--- config.mk ---
export PLATFORM = ihp-sg13g2
export DESIGN_NAME = uart_tx_8n1
export DESIGN_NICKNAME = d
export VERILOG_FILES = /design/src/rtl/uart_pkg.sv /design/src/rtl/uart_baud_tick.sv /design/src/rtl/uart_tx_8n1.sv
export SDC_FILE = /design/constraint.sdc
export NUM_CORES = 1
export LEC_CHECK = 0
export BUFFER_PORTS_ARGS = -buffer_cell sg13g2_buf_2
export CAP_MARGIN = 20
export CELL_PAD_IN_SITES_DETAIL_PLACEMENT = 1
export CELL_PAD_IN_SITES_GLOBAL_PLACEMENT = 1
export CORE_MARGIN = 20
export CORE_UTILIZATION = 40
export CTS_CLUSTER_DIAMETER = 50
export DETAILED_ROUTE_END_ITERATION = 6
export PLACE_DENSITY = 0.82
export SLEW_MARGIN = 30
export SYNTH_ARGS = -nofsm -noshare
export SYNTH_HDL_FRONTEND = slang
export SYNTH_HIERARCHICAL = 1
export SYNTH_SLANG_ARGS = --single-unit
--- constraint.sdc ---
create_clock -name clk -period 3.1 [get_ports clk]
set_input_delay 0.62 -clock clk [delete_from_list [all_inputs] [get_ports clk]]
set_output_delay 0.62 -clock clk [all_outputs]
set_load 0.05 [all_outputs]
--- src/rtl/uart_pkg.sv ---
// Shared definitions for the 8N1 UART transmitter: FSM state encoding and
// frame-shape constants.
package uart_pkg;

  typedef enum logic [1:0] {
    IDLE  = 2'd0,
    START = 2'd1,
    DATA  = 2'd2,
    STOP  = 2'd3
  } uart_state_e;

  localparam int DEFAULT_CLKS_PER_BIT = 1042;
  localparam int DATA_BITS            = 8;
  localparam int STOP_BITS            = 1;

endpackage : uart_pkg

--- src/rtl/uart_baud_tick.sv ---
// Bit-period timer: counts 0..CLKS_PER_BIT-1 while enabled and flags the last
// cycle of each bit so the FSM advances on the following edge.
module uart_baud_tick
  import uart_pkg::*;
#(
  parameter int CLKS_PER_BIT = DEFAULT_CLKS_PER_BIT
) (
  input  logic clk,
  input  logic reset,
  input  logic clear_i,
  input  logic enable_i,
  output logic tick_o
);

  localparam int CNT_W = (CLKS_PER_BIT > 1) ? $clog2(CLKS_PER_BIT) : 1;
  localparam logic [CNT_W-1:0] LAST_CNT = CNT_W'(CLKS_PER_BIT - 1);

  logic [CNT_W-1:0] cnt_q;
  logic [CNT_W-1:0] cnt_d;

  assign tick_o = enable_i && (cnt_q == LAST_CNT);

  always_comb begin
    cnt_d = cnt_q;
    if (clear_i) begin
      cnt_d = '0;
    end else if (enable_i) begin
      cnt_d = tick_o ? '0 : cnt_q + 1'b1;
    end
  end

  always_ff @(posedge clk) begin
    if (reset) begin
      cnt_q <= '0;
    end else begin
      cnt_q <= cnt_d;
    end
  end

endmodule : uart_baud_tick

--- src/rtl/uart_tx_8n1.sv ---
// 8N1 UART transmitter: start bit, 8 data bits LSB-first, one stop bit.
// serial_tx and busy come straight from flops.
module uart_tx_8n1
  import uart_pkg::*;
#(
  parameter int CLKS_PER_BIT = DEFAULT_CLKS_PER_BIT
) (
  input  logic       clk,
  input  logic       reset,
  input  logic [7:0] data_in,
  input  logic       load,
  output logic       busy,
  output logic       serial_tx
);

  uart_state_e          state_q, state_d;
  logic [DATA_BITS-1:0] shift_q, shift_d;
  logic [2:0]           bit_idx_q, bit_idx_d;
  logic                 tx_q, tx_d;
  logic                 busy_q, busy_d;
  logic                 frame_start;
  logic                 bit_tick;
  logic [2:0]           next_idx;

  assign frame_start = (state_q == IDLE) && load;
  assign next_idx    = bit_idx_q + 3'd1;

  uart_baud_tick #(
    .CLKS_PER_BIT(CLKS_PER_BIT)
  ) u_baud_tick (
    .clk     (clk),
    .reset   (reset),
    .clear_i (frame_start),
    .enable_i(state_q != IDLE),
    .tick_o  (bit_tick)
  );

  // Next-state logic also computes the next line level, so the output flop
  // already holds the new bit in the first cycle of each bit period.
  always_comb begin
    state_d   = state_q;
    shift_d   = shift_q;
    bit_idx_d = bit_idx_q;
    tx_d      = tx_q;
    busy_d    = busy_q;
    case (state_q)
      IDLE: begin
        tx_d   = 1'b1;
        busy_d = 1'b0;
        if (load) begin
          shift_d   = data_in;
          bit_idx_d = 3'd0;
          tx_d      = 1'b0;
          busy_d    = 1'b1;
          state_d   = START;
        end
      end
      START: begin
        if (bit_tick) begin
          state_d   = DATA;
          bit_idx_d = 3'd0;
          tx_d      = shift_q[0];
        end
      end
      DATA: begin
        if (bit_tick) begin
          if (bit_idx_q == 3'(DATA_BITS - 1)) begin
            state_d   = STOP;
            bit_idx_d = 3'd0;
            tx_d      = 1'b1;
          end else begin
            bit_idx_d = next_idx;
            tx_d      = shift_q[next_idx];
          end
        end
      end
      STOP: begin
        if (bit_tick) begin
          if (bit_idx_q == 3'(STOP_BITS - 1)) begin
            state_d   = IDLE;
            bit_idx_d = 3'd0;
            busy_d    = 1'b0;
          end else begin
            bit_idx_d = next_idx;
          end
        end
      end
      default: begin
        state_d = IDLE;
        tx_d    = 1'b1;
        busy_d  = 1'b0;
      end
    endcase
  end

  always_ff @(posedge clk) begin
    if (reset) begin
      state_q   <= IDLE;
      shift_q   <= '0;
      bit_idx_q <= 3'd0;
      tx_q      <= 1'b1;
      busy_q    <= 1'b0;
    end else begin
      state_q   <= state_d;
      shift_q   <= shift_d;
      bit_idx_q <= bit_idx_d;
      tx_q      <= tx_d;
      busy_q    <= busy_d;
    end
  end

  assign serial_tx = tx_q;
  assign busy      = busy_q;

endmodule : uart_tx_8n1

==> impl_results.md, run 1 <==
* First-pass DRT Iterations at 4
* Nets at around 220
* Crit path time final at 1.65 ns
* DR WL Metal4 at between 50 and 60 um
* Hold_ws at around 0.30 ns
* Register area at 0.00127 mm2
* Worst setup EP type: flip-flop
* Number of gates resized after cts at 0
* Area of the multi-input gates at between 0.001 and 0.0015 mm2
* Share of cells above drive strength 1 at 0.109
* Final period utilization at 0.531
* Metal2 wire length at 2510 um
* Seq/Total Area, Yosys at 0.484
* Placed instance count at 204
* Setup TNS at 0 ns
* # rows at 20
* Number of routed nets with antenna violations at 0
* Worst Reg-to-Reg Cells at 10
* Total number of vias at approximately 1200
* Count of different cell masters after synthesis at 30
* Number of port buffers at 12
* Worst min path class: reg2reg
* Mapped Avg Cell Area at roughly 16 um2
* Peak VDD IR at ~2.1 mV
* Inserted Diodes at 0
* Power, Total at roughly 640 uW
* Routed len/inst at 21.9 um
* Max-slew violation count at 0
* Final hold viol count at 0
* Hold Path Sink: shift_q[5]
* CTS Sinks at 26
* Clock transition at the registers of the reported paths at roughly 0.05 ns
* Filler cells at ~460
* Lkg Pwr at around 0.18 uW
* Data arrival time of the worst path at around 1.7 ns
* Die ar. at 0.0147 mm2
* R2R Setup Slk at roughly 1.5 ns
* GRT Util Overall at 0.0476
* #FFs+latches synth at 26
* Outcome: complete, no violations
* Post-DP HPWL at 3600 um
* Max-fanout violation count at 0
* Clock latency on the worst-skew pair at 0.20 ns
* Yosys warns at 4
* Io pins at 13
* Post-Place Cell Area at about 0.0029 mm2
* Slew headroom at 0.903
* Mapped cell area at between 0.002 and 0.003 mm2
* Metal3 wire length at around 2000 um
* Setup crit start kind: flip-flop
* FF-to-FF End: serial_tx
* Initial Utilization at 0.431
* H-tree Lvls at 2
* Clk_skew at approximately 0.0044 ns
* Layout area overhead at 12.1%
* PD cells at between 200 and 250 mW/mm2
* Slew at the pin closest to its max-slew limit at roughly 0.24 ns
* Vias in the first global route at approximately 1200
* Min-Delay Startpoint: shift_q[5]
* Largest net degree at the start of global routing at 9
* Hold path depth at 2
* First-pass GRT wire length at about 7600 um
* Number of DRC markers in iteration 0 at 94
* CTS Root Cell: buf_4
* Total CTS buffers at 5
* Tap cells at 0
* Grt ovf at 0
* Type of the worst setup path: reg2reg
* Initial antenna violation count at 0
* Core ar. at approximately 0.0061 mm2
* RD Place Congestion at slightly below 0.5
* Post-Synthesis Cells at roughly 170
* DRC at 0
* Max Freq at roughly 0.6 GHz
* Clock buffer depth at 2
* CTS tree: built
* Die height at between 100 and 150 um
* Total Routed Length at 4620 um
* Die W at approximately 120 um
* Max_cap viols at 0
* Final setup vio count at 0
* Number of buffers added for setup after CTS at 0
* Fin cells at roughly 210
* DR vias/cell at about 5.6
* Post-route cell area at about 0.0029 mm2
* Worst endpoint required time at roughly 3.2 ns
* RSZ-0062 raised after global routing: false
* Hold buffers post-CTS at 0
* Worst Path Max Fanout at 8
* Worst r2r src: state_q[1]
[kinds of logic (layout without fill, tap and decap cells)]
| family | after synthesis | in the layout | synth area share |
|---|---|---|---|
| AO/OA/AOI/OAI | 29 | 29 | 0.106 |
| buffers and inverters | 18 | 38 | 0.0656 |
| AND/OR/NAND/NOR | 79 | 79 | 0.262 |
| XOR/XNOR | 10 | 10 | 0.0552 |
| other | 2 | 26 | 0.00552 |
| multiplexers | 3 | 3 | 0.0221 |
| flip-flops | 26 | 26 | 0.484 |
[synth_stat cells]
| library cell | instances | area (um2) |
|---|---|---|
| a21o_1 | 1 | 12.7 |
| a21oi_1 | 21 | 191 |
| a221oi_1 | 2 | 29.0 |
| and2_1 | 2 | 18.1 |
| and3_1 | 1 | 12.7 |
| and4_2 | 1 | 16.3 |
| buf_1 | 2 | 14.5 |
| buf_2 | 4 | 36.3 |
| buf_8 | 3 | 70.8 |
| dfrbpq_1 | 26 | 1270 |
| inv_1 | 8 | 43.5 |
| inv_2 | 1 | 7.26 |
| mux2_1 | 1 | 18.1 |
| mux2_2 | 2 | 39.9 |
| nand2_1 | 25 | 181 |
| nand2b_1 | 2 | 18.1 |
| nand3_1 | 6 | 54.4 |
| nand4_1 | 8 | 87.1 |
| nor2_1 | 18 | 131 |
| nor2b_1 | 4 | 36.3 |
| nor3_1 | 4 | 36.3 |
| nor3_2 | 1 | 16.3 |
| nor4_1 | 1 | 10.9 |
| o21ai_1 | 5 | 45.4 |
| or2_1 | 3 | 27.2 |
| or3_1 | 2 | 25.4 |
| or4_2 | 1 | 16.3 |
| tiehi | 2 | 14.5 |
| xnor2_1 | 6 | 87.1 |
| xor2_1 | 4 | 58.1 |
[stage by stage]
stage,util,setup WS (ns)
2_1_floorplan,-,1.83
3_5_place_dp,0.470,1.48
6_report,0.483,1.45
3_3_place_gp,0.470,1.51
4_1_cts,0.483,1.46
5_1_grt,0.483,1.25
[cell usage in the layout (no fill, tap or decap), drive strengths merged]
cell type,count
and2,2
nor2b,4
nand3,6
nand4,8
mux2,3
a21oi,21
nand2b,2
nand2,25
or2,3
dfrbpq,26
xor2,4
or3,2
buf,27
nor3,5
and3,1
xnor2,6
tiehi,26
inv,11
or4,1
nor2,18
nor4,1
o21ai,5
a21o,1
a221oi,2
and4,1
[flip-flops by register name, indices dropped and copies added (netlist names)]
name and count:
shift_q 8, bit_idx_q 3, state_q 2, busy 1
serial_tx 1, u_baud_tick/cnt_q 11
[routing by layer]
| metal | global-route usage | vias up | part of all wire |
|---|---|---|---|
| Metal1 | - | 646 | - |
| Metal2 | 0.123 | 525 | 0.54 |
| Metal3 | 0.0735 | 12 | 0.44 |
| Metal4 | 0 | 0 | 0.012 |
| Metal5 | 0 | - | 0 |
[final cells by class]
cell class              count  area share
clock inverters             2     0.00369
flip-flops and latches     26       0.432
multi-input cells         121       0.397
clock buffers               5      0.0246
inverters                   9      0.0172
repair buffers             22      0.0616
tie cells                  26      0.0640
[worst max-delay path by stage]
stage                     from  slack, ns                   end
detailed placement  state_q[1]       1.48             serial_tx
global route        state_q[1]       1.25            state_q[0]
finish              state_q[1]       1.45             serial_tx
CTS                 state_q[1]       1.46             serial_tx
global placement    state_q[1]       1.51             serial_tx
floorplan                 load       1.83  u_baud_tick/cnt_q[1]
[report_power, final]
part,internal (uW),switching (uW)
Sequential,463,3.63
Clock,61.7,73.5
Combinational,14.2,25.1
Total,539,102
[critical path, stage by stage (launching register included)]
cell and delay (ns):
dfrbpq_1 0.22, nor2_1 0.07, inv_1 0.11, and2_1 0.15, nand4_1 0.16, nor2_1 0.17
buf_1 0.21, nand2_1 0.16, nor3_1 0.11, or3_1 0.10, a21oi_1 0.07
(Power assumes the default switching activity.)
==> run 2: changes to the inputs <==
PLACE_DENSITY = 0.85   (was 0.82)
clock period = 1.36 ns   (was 3.1 ns; I/O delays follow)
==> impl_results.md, run 2 (synthesized netlist as in run 1, its figures left out) <==
* Share of cells above drive strength 1 at 0.132 (was 0.109)
* First-pass GRT wire length at 7820 um (was 7570 um)
* Largest regs: u_baud_tick/cnt_q (11), shift_q (8), bit_idx_q (3) (unchanged)
* CTS tree: built (unchanged)
* Die ar. at 0.0147 mm2 (unchanged)
* Max-fanout violation count at 0 (unchanged)
* Placed instance count at 208 (was 204)
* Io pins at 13 (unchanged)
* Largest register FFs at 11 (unchanged)
* Total number of vias at 1240 (was 1183)
* Lkg Pwr at 0.174 uW (was 0.180 uW)
* Inserted Diodes at 0 (unchanged)
* Total CTS buffers at 5 (unchanged)
* Initial antenna violation count at 0 (unchanged)
* Number of port buffers at 12 (unchanged)
* Clock transition at the registers of the reported paths at 0.05 ns (about the same)
* CTS Root Cell: buf_4 (unchanged)
* Setup TNS at 0 ns (unchanged)
* Largest reg by FF count: u_baud_tick/cnt_q (unchanged)
* PD cells at 482 mW/mm2 (was 218 mW/mm2)
* Worst setup EP type: flip-flop (unchanged)
* Max-slew violation count at 0 (unchanged)
* Die height at 121 um (unchanged)
* Setup slack after layout at 0.0535 ns (was 1.45 ns)
* Final period utilization at 0.961 (was 0.531)
* H-tree Lvls at 2 (unchanged)
* DP Worst Slack at -0.00174 ns (was 1.48 ns)
* First-pass DRT Iterations at 4 (unchanged)
* Final setup vio count at 0 (unchanged)
* Most common cell after layout, fill and taps aside: tiehi
* Data arrival time of the worst path at 1.38 ns (was 1.72 ns)
* Largest net degree at the start of global routing at 9 (unchanged)
* Post-DP HPWL at 3780 um (was 3600 um)
* Switching Share at 0.161 (was 0.159)
* DR vias/cell at 5.66 (was 5.61)
* DRC at 0 (unchanged)
* Clock buffer depth at 2 (unchanged)
* Outcome: complete, no violations (unchanged)
* Fin cells at 219 (was 211)
* Routed len/inst at 22.8 um (was 21.9 um)
* Clock latency on the worst-skew pair at 0.19 ns (was 0.20 ns)
* Worst Path Max Fanout at 3 (was 8)
* Final hold viol count at 0 (unchanged)
* Core ar. at 0.00610 mm2 (unchanged)
* Sw Pwr at 237 uW (was 102 uW)
* Setup crit start kind: flip-flop (unchanged)
* Slew at the pin closest to its max-slew limit at 0.243 ns (about the same)
* Vias in the first global route at 1292 (was 1215)
* Clock Power Share at 0.210 (was 0.211)
* Grt ovf at 0 (unchanged)
* Crit. Startpoint: state_q[0] (was state_q[1])
* Most frequent cells in the layout: 26 x tiehi, 25 x nand2_1, 25 x dfrbpq_1, 21 x a21oi_1, 17 x buf_1 (was 26 x dfrbpq_1, 26 x tiehi, 25 x nand2_1, 21 x a21oi_1, 18 x nor2_1)
* Gate power share at 0.064 (was 0.061)
* Number of routed nets with antenna violations at 0 (unchanged)
* Worst min path class: in2reg (was reg2reg)
* Max_cap viols at 0 (unchanged)
* Die W at 121 um (unchanged)
* Max Freq at 0.765 GHz (was 0.608 GHz)
* Clk_skew at 0.00365 ns (was 0.00441 ns)
* Min-Delay Startpoint: data_in[2] (was shift_q[5])
* Number of DRC markers in iteration 0 at 64 (was 94)
* Layout area overhead at 15.7% (was 12.1%)
* Initial Utilization at 0.431 (unchanged)
* Tap cells at 0 (unchanged)
* Crit path time final at 1.31 ns (was 1.65 ns)
* RD Place Congestion at 0.482 (was 0.491)
* R2R Setup Slk at 0.05 ns (was 1.45 ns)
* Seq pwr share at 0.725 (was 0.728)
* Worst r2r src: state_q[0] (was state_q[1])
* Nets at 230 (was 222)
* Hold buffers post-CTS at 0 (unchanged)
* Type of the worst setup path: reg2reg (unchanged)
* GRT Util Overall at 0.0486 (was 0.0476)
* CTS Sinks at 26 (unchanged)
* Filler cells at 459 (was 464)
* Int Pwr at 1230 uW (was 539 uW)
* Slew headroom at 0.903 (about the same)
* Worst endpoint required time at 1.44 ns (was 3.18 ns)
* # rows at 20 (unchanged)
* Total Routed Length at 4990 um (was 4620 um)
* Peak VDD IR at 4.28 mV (was 2.05 mV)
run 2: final timing paths:
path	to	cells after the start
setup / recovery	serial_tx	10
hold / removal	shift_q[2]	3
setup reg to reg	serial_tx	10
hold reg to reg	shift_q[5]	2
run 2: critical path, stage by stage (launching register included):
cell and delay (ns):
dfrbpq_2 0.20, nor2_1 0.05, inv_1 0.05, and2_2 0.11, nand4_1 0.16, nor2_2 0.14, buf_1 0.11, nand2b_1 0.10
a21oi_1 0.08, nor4_2 0.14, a21oi_1 0.05
run 2: cell type report:
type	instances	area, um2	share of cell area
Inverter	9	50.8	0.0167
Timing Repair Buffer	30	256	0.0841
Sequential cell	26	1280	0.419
Tie cell	26	189	0.0620
Clock buffer	5	72.6	0.0239
Multi-Input combinational cell	121	1190	0.391
Clock inverter	2	10.9	0.00358
run 2: through the flow:
| step | hold slack, ns | util | instance area, um2 | total power (uW) |
|---|---|---|---|---|
| finish | 0.244 | 0.499 | 3040 | 1470 |
| global route | 0.249 | 0.499 | 3040 | 1510 |
| CTS | 0.240 | 0.491 | 2990 | 1470 |
| detailed placement | 0.294 | 0.475 | 2890 | 1170 |
| global placement | 0.285 | 0.475 | 2890 | 1160 |
| floorplan | 0.277 | - | 2800 | 1140 |
run 2: layer usage:
metal,vias up,wire length [um],global-route usage,part of all wire
Metal5,-,0,0,0
Metal4,0,126,0,0.025
Metal3,23,2070,0.0705,0.41
Metal2,556,2790,0.131,0.56
Metal1,661,-,-,-
run 2: power groups by stage:
stage	Sequential [uW]	Clock [uW]	Combinational (uW)
after floorplan	1080	0	52.0
after global placement	1080	0	86.4
after detailed placement	1080	0	90.0
after CTS	1060	317	91.2
after global routing	1060	341	107
final	1060	309	94.6
run 2: timing repair:
action | 4_1_cts | 5_1_grt
pin swaps | 2 | 3
gates cloned | 0 | 0
setup endpoints to repair | 3 | 7
resized for setup | 0 | 7
setup buffers | 2 | 2
==> run 3: changes to the inputs <==
RECOVER_POWER = 50   (was unset)
SKIP_CTS_REPAIR_TIMING = 1   (was unset)
==> impl_results.md, run 3 (synthesized netlist as in run 1, its figures left out) <==
* Io pins at 13 (unchanged)
* H-tree Lvls at 2 (unchanged)
* CTS Root Cell: buf_4 (unchanged)
* Die W at 121 um (unchanged)
* # rows at 20 (unchanged)
* Clock transition at the registers of the reported paths at 0.05 ns (about the same)
* Tap cells at 0 (unchanged)
* Total Routed Length at 4920 um (was 4990 um)
* CTS tree: built (unchanged)
* Number of port buffers at 12 (unchanged)
* Crit path time final at 1.27 ns (was 1.31 ns)
* Placed instance count at 208 (unchanged)
* Number of routed nets with antenna violations at 0 (unchanged)
* Worst Path Max Fanout at 8 (was 3)
* Max_cap viols at 0 (unchanged)
* First-pass GRT wire length at 7800 um (was 7820 um)
* Die height at 121 um (unchanged)
* DRC at 0 (unchanged)
* Slew headroom at 0.898 (was 0.903)
* Peak VDD IR at 4.30 mV (was 4.28 mV)
* Most frequent cells in the layout: 26 x tiehi, 25 x nand2_1, 24 x dfrbpq_1, 21 x a21oi_1, 18 x buf_1 (was 26 x tiehi, 25 x nand2_1, 25 x dfrbpq_1, 21 x a21oi_1, 17 x buf_1)
* Post-DP HPWL at 3780 um (unchanged)
* Final setup vio count at 0 (unchanged)
* GRT Util Overall at 0.0483 (was 0.0486)
* Worst endpoint required time at 1.42 ns (was 1.44 ns)
* Clock buffer depth at 2 (unchanged)
* Most common cell after layout, fill and taps aside: tiehi (unchanged)
* Number of DRC markers in iteration 0 at 44 (was 64)
* Die ar. at 0.0147 mm2 (unchanged)
* Setup crit start kind: flip-flop (unchanged)
* Final period utilization at 0.935 (was 0.961)
* CTS Sinks at 26 (unchanged)
* Initial antenna violation count at 0 (unchanged)
* Vias in the first global route at 1293 (was 1292)
* R2R Setup Slk at 0.09 ns (was 0.05 ns)
* Metal2 wire length at 2740 um (was 2790 um)
* Slowest stage delay, CP at 0.21 ns (was 0.20 ns)
* Clock latency on the worst-skew pair at 0.20 ns (was 0.19 ns)
* Worst setup EP type: flip-flop (unchanged)
* Largest register FFs at 11 (unchanged)
* RD Place Congestion at 0.482 (unchanged)
* Share of cells above drive strength 1 at 0.128 (was 0.132)
* Largest regs: u_baud_tick/cnt_q (11), shift_q (8), bit_idx_q (3) (unchanged)
* Total number of vias at 1221 (was 1240)
* Worst path slowest cell: dfrbpq_2 (unchanged)
* Final hold viol count at 0 (unchanged)
* Metal3 wire length at 2060 um (was 2070 um)
* Max-fanout violation count at 0 (unchanged)
* DR vias/cell at 5.60 (was 5.66)
* Worst min path class: in2reg (unchanged)
* Total CTS buffers at 5 (unchanged)
* Largest net degree at the start of global routing at 9 (unchanged)
* Data arrival time of the worst path at 1.33 ns (was 1.38 ns)
* Cell Chain, Critical Path: nor2_2, inv_1, and2_2, nand4_1, nor2_2, buf_8, nand3_1, nand2b_1, a221oi_1, nor3_1 (was nor2_1, inv_1, and2_2, nand4_1, nor2_2, buf_1, nand2b_1, a21oi_1, nor4_2, a21oi_1)
* PD cells at 483 mW/mm2 (was 482 mW/mm2)
* Largest reg by FF count: u_baud_tick/cnt_q (unchanged)
* Clk_skew at 0.00368 ns (was 0.00365 ns)
* CP dominant cell by count: nor2_2 (was a21oi_1)
* Slew at the pin closest to its max-slew limit at 0.255 ns (was 0.243 ns)
* Nets at 229 (was 230)
* Setup TNS at 0 ns (unchanged)
* Max Freq at 0.786 GHz (was 0.765 GHz)
* Lkg Pwr at 0.175 uW (was 0.174 uW)
* Max-slew violation count at 0 (unchanged)
* Outcome: complete, no violations (unchanged)
* Initial Utilization at 0.431 (unchanged)
* Fin cells at 218 (was 219)
* Inserted Diodes at 0 (unchanged)
* Layout area overhead at 15.5% (was 15.7%)
* Max layer used: Metal4 (unchanged)
* DR WL Metal4 at 115 um (was 126 um)
* Routed len/inst at 22.5 um (was 22.8 um)
* Core ar. at 0.00610 mm2 (unchanged)
* First-pass DRT Iterations at 4 (unchanged)
* Type of the worst setup path: reg2reg (unchanged)
* Grt ovf at 0 (unchanged)
[run 3: changes by cell type in the layout (fill, tap and decap cells not counted)]
cell | previous run | this run
inv_2 | 1 | 0
dfrbpq_1 | 25 | 24
nor2_1 | 16 | 15
dfrbpq_2 | 1 | 2
inv_1 | 10 | 11
nor2_2 | 2 | 3
buf_2 | 12 | 10
buf_1 | 17 | 18
[run 3: report_power, final]
part | switching (uW) | internal [uW] | total (uW)
sequential | 8.73 | 1060 | 1060
clock | 168 | 141 | 308
combinational | 60.3 | 33.4 | 93.7
[run 3: final cells by class]
class                   count  area, um2
multi-input cells         121       1190
clock inverters             2       10.9
fillers                   453       3060
inverters                   9       49.0
flip-flops and latches     26       1280
tie cells                  26        189
repair buffers             29        245
clock buffers               5       72.6
[run 3: worst paths after layout]
kind / start / endpoint / cells past startpoint
max: state_q[0] / state_q[0] / 10
max reg2reg: state_q[0] / state_q[0] / 10
min: data_in[2] / shift_q[2] / 3
min reg2reg: shift_q[5] / shift_q[5] / 2
[run 3: routing by layer]
layer   global-route usage  vias to the layer above
Metal5                   0                        -
Metal4                   0                        0
Metal3              0.0703                       17
Metal2               0.130                      544
Metal1                   -                      660
[run 3: through the flow]
stage                     area [um2]   util  worst slack, ns  hold WS, ns  power (uW)
final                           3040  0.498           0.0884        0.244        1470
after global routing            3040  0.498         -0.00570        0.249        1510
after CTS                       2980  0.488          -0.0641        0.240        1470
after detailed placement        2890  0.475         -0.00174        0.294        1170
after global placement          2890  0.475            0.100        0.285        1160
after floorplan                 2800      -            0.117        0.277        1140
[run 3: critical path: cells and delay by family, from the launching register on]
family                 cells  cell delay [ns]
buffers and inverters      2             0.15
AND/OR/NAND/NOR            7             0.69
flip-flops                 1             0.21
AO/OA/AOI/OAI              1             0.10
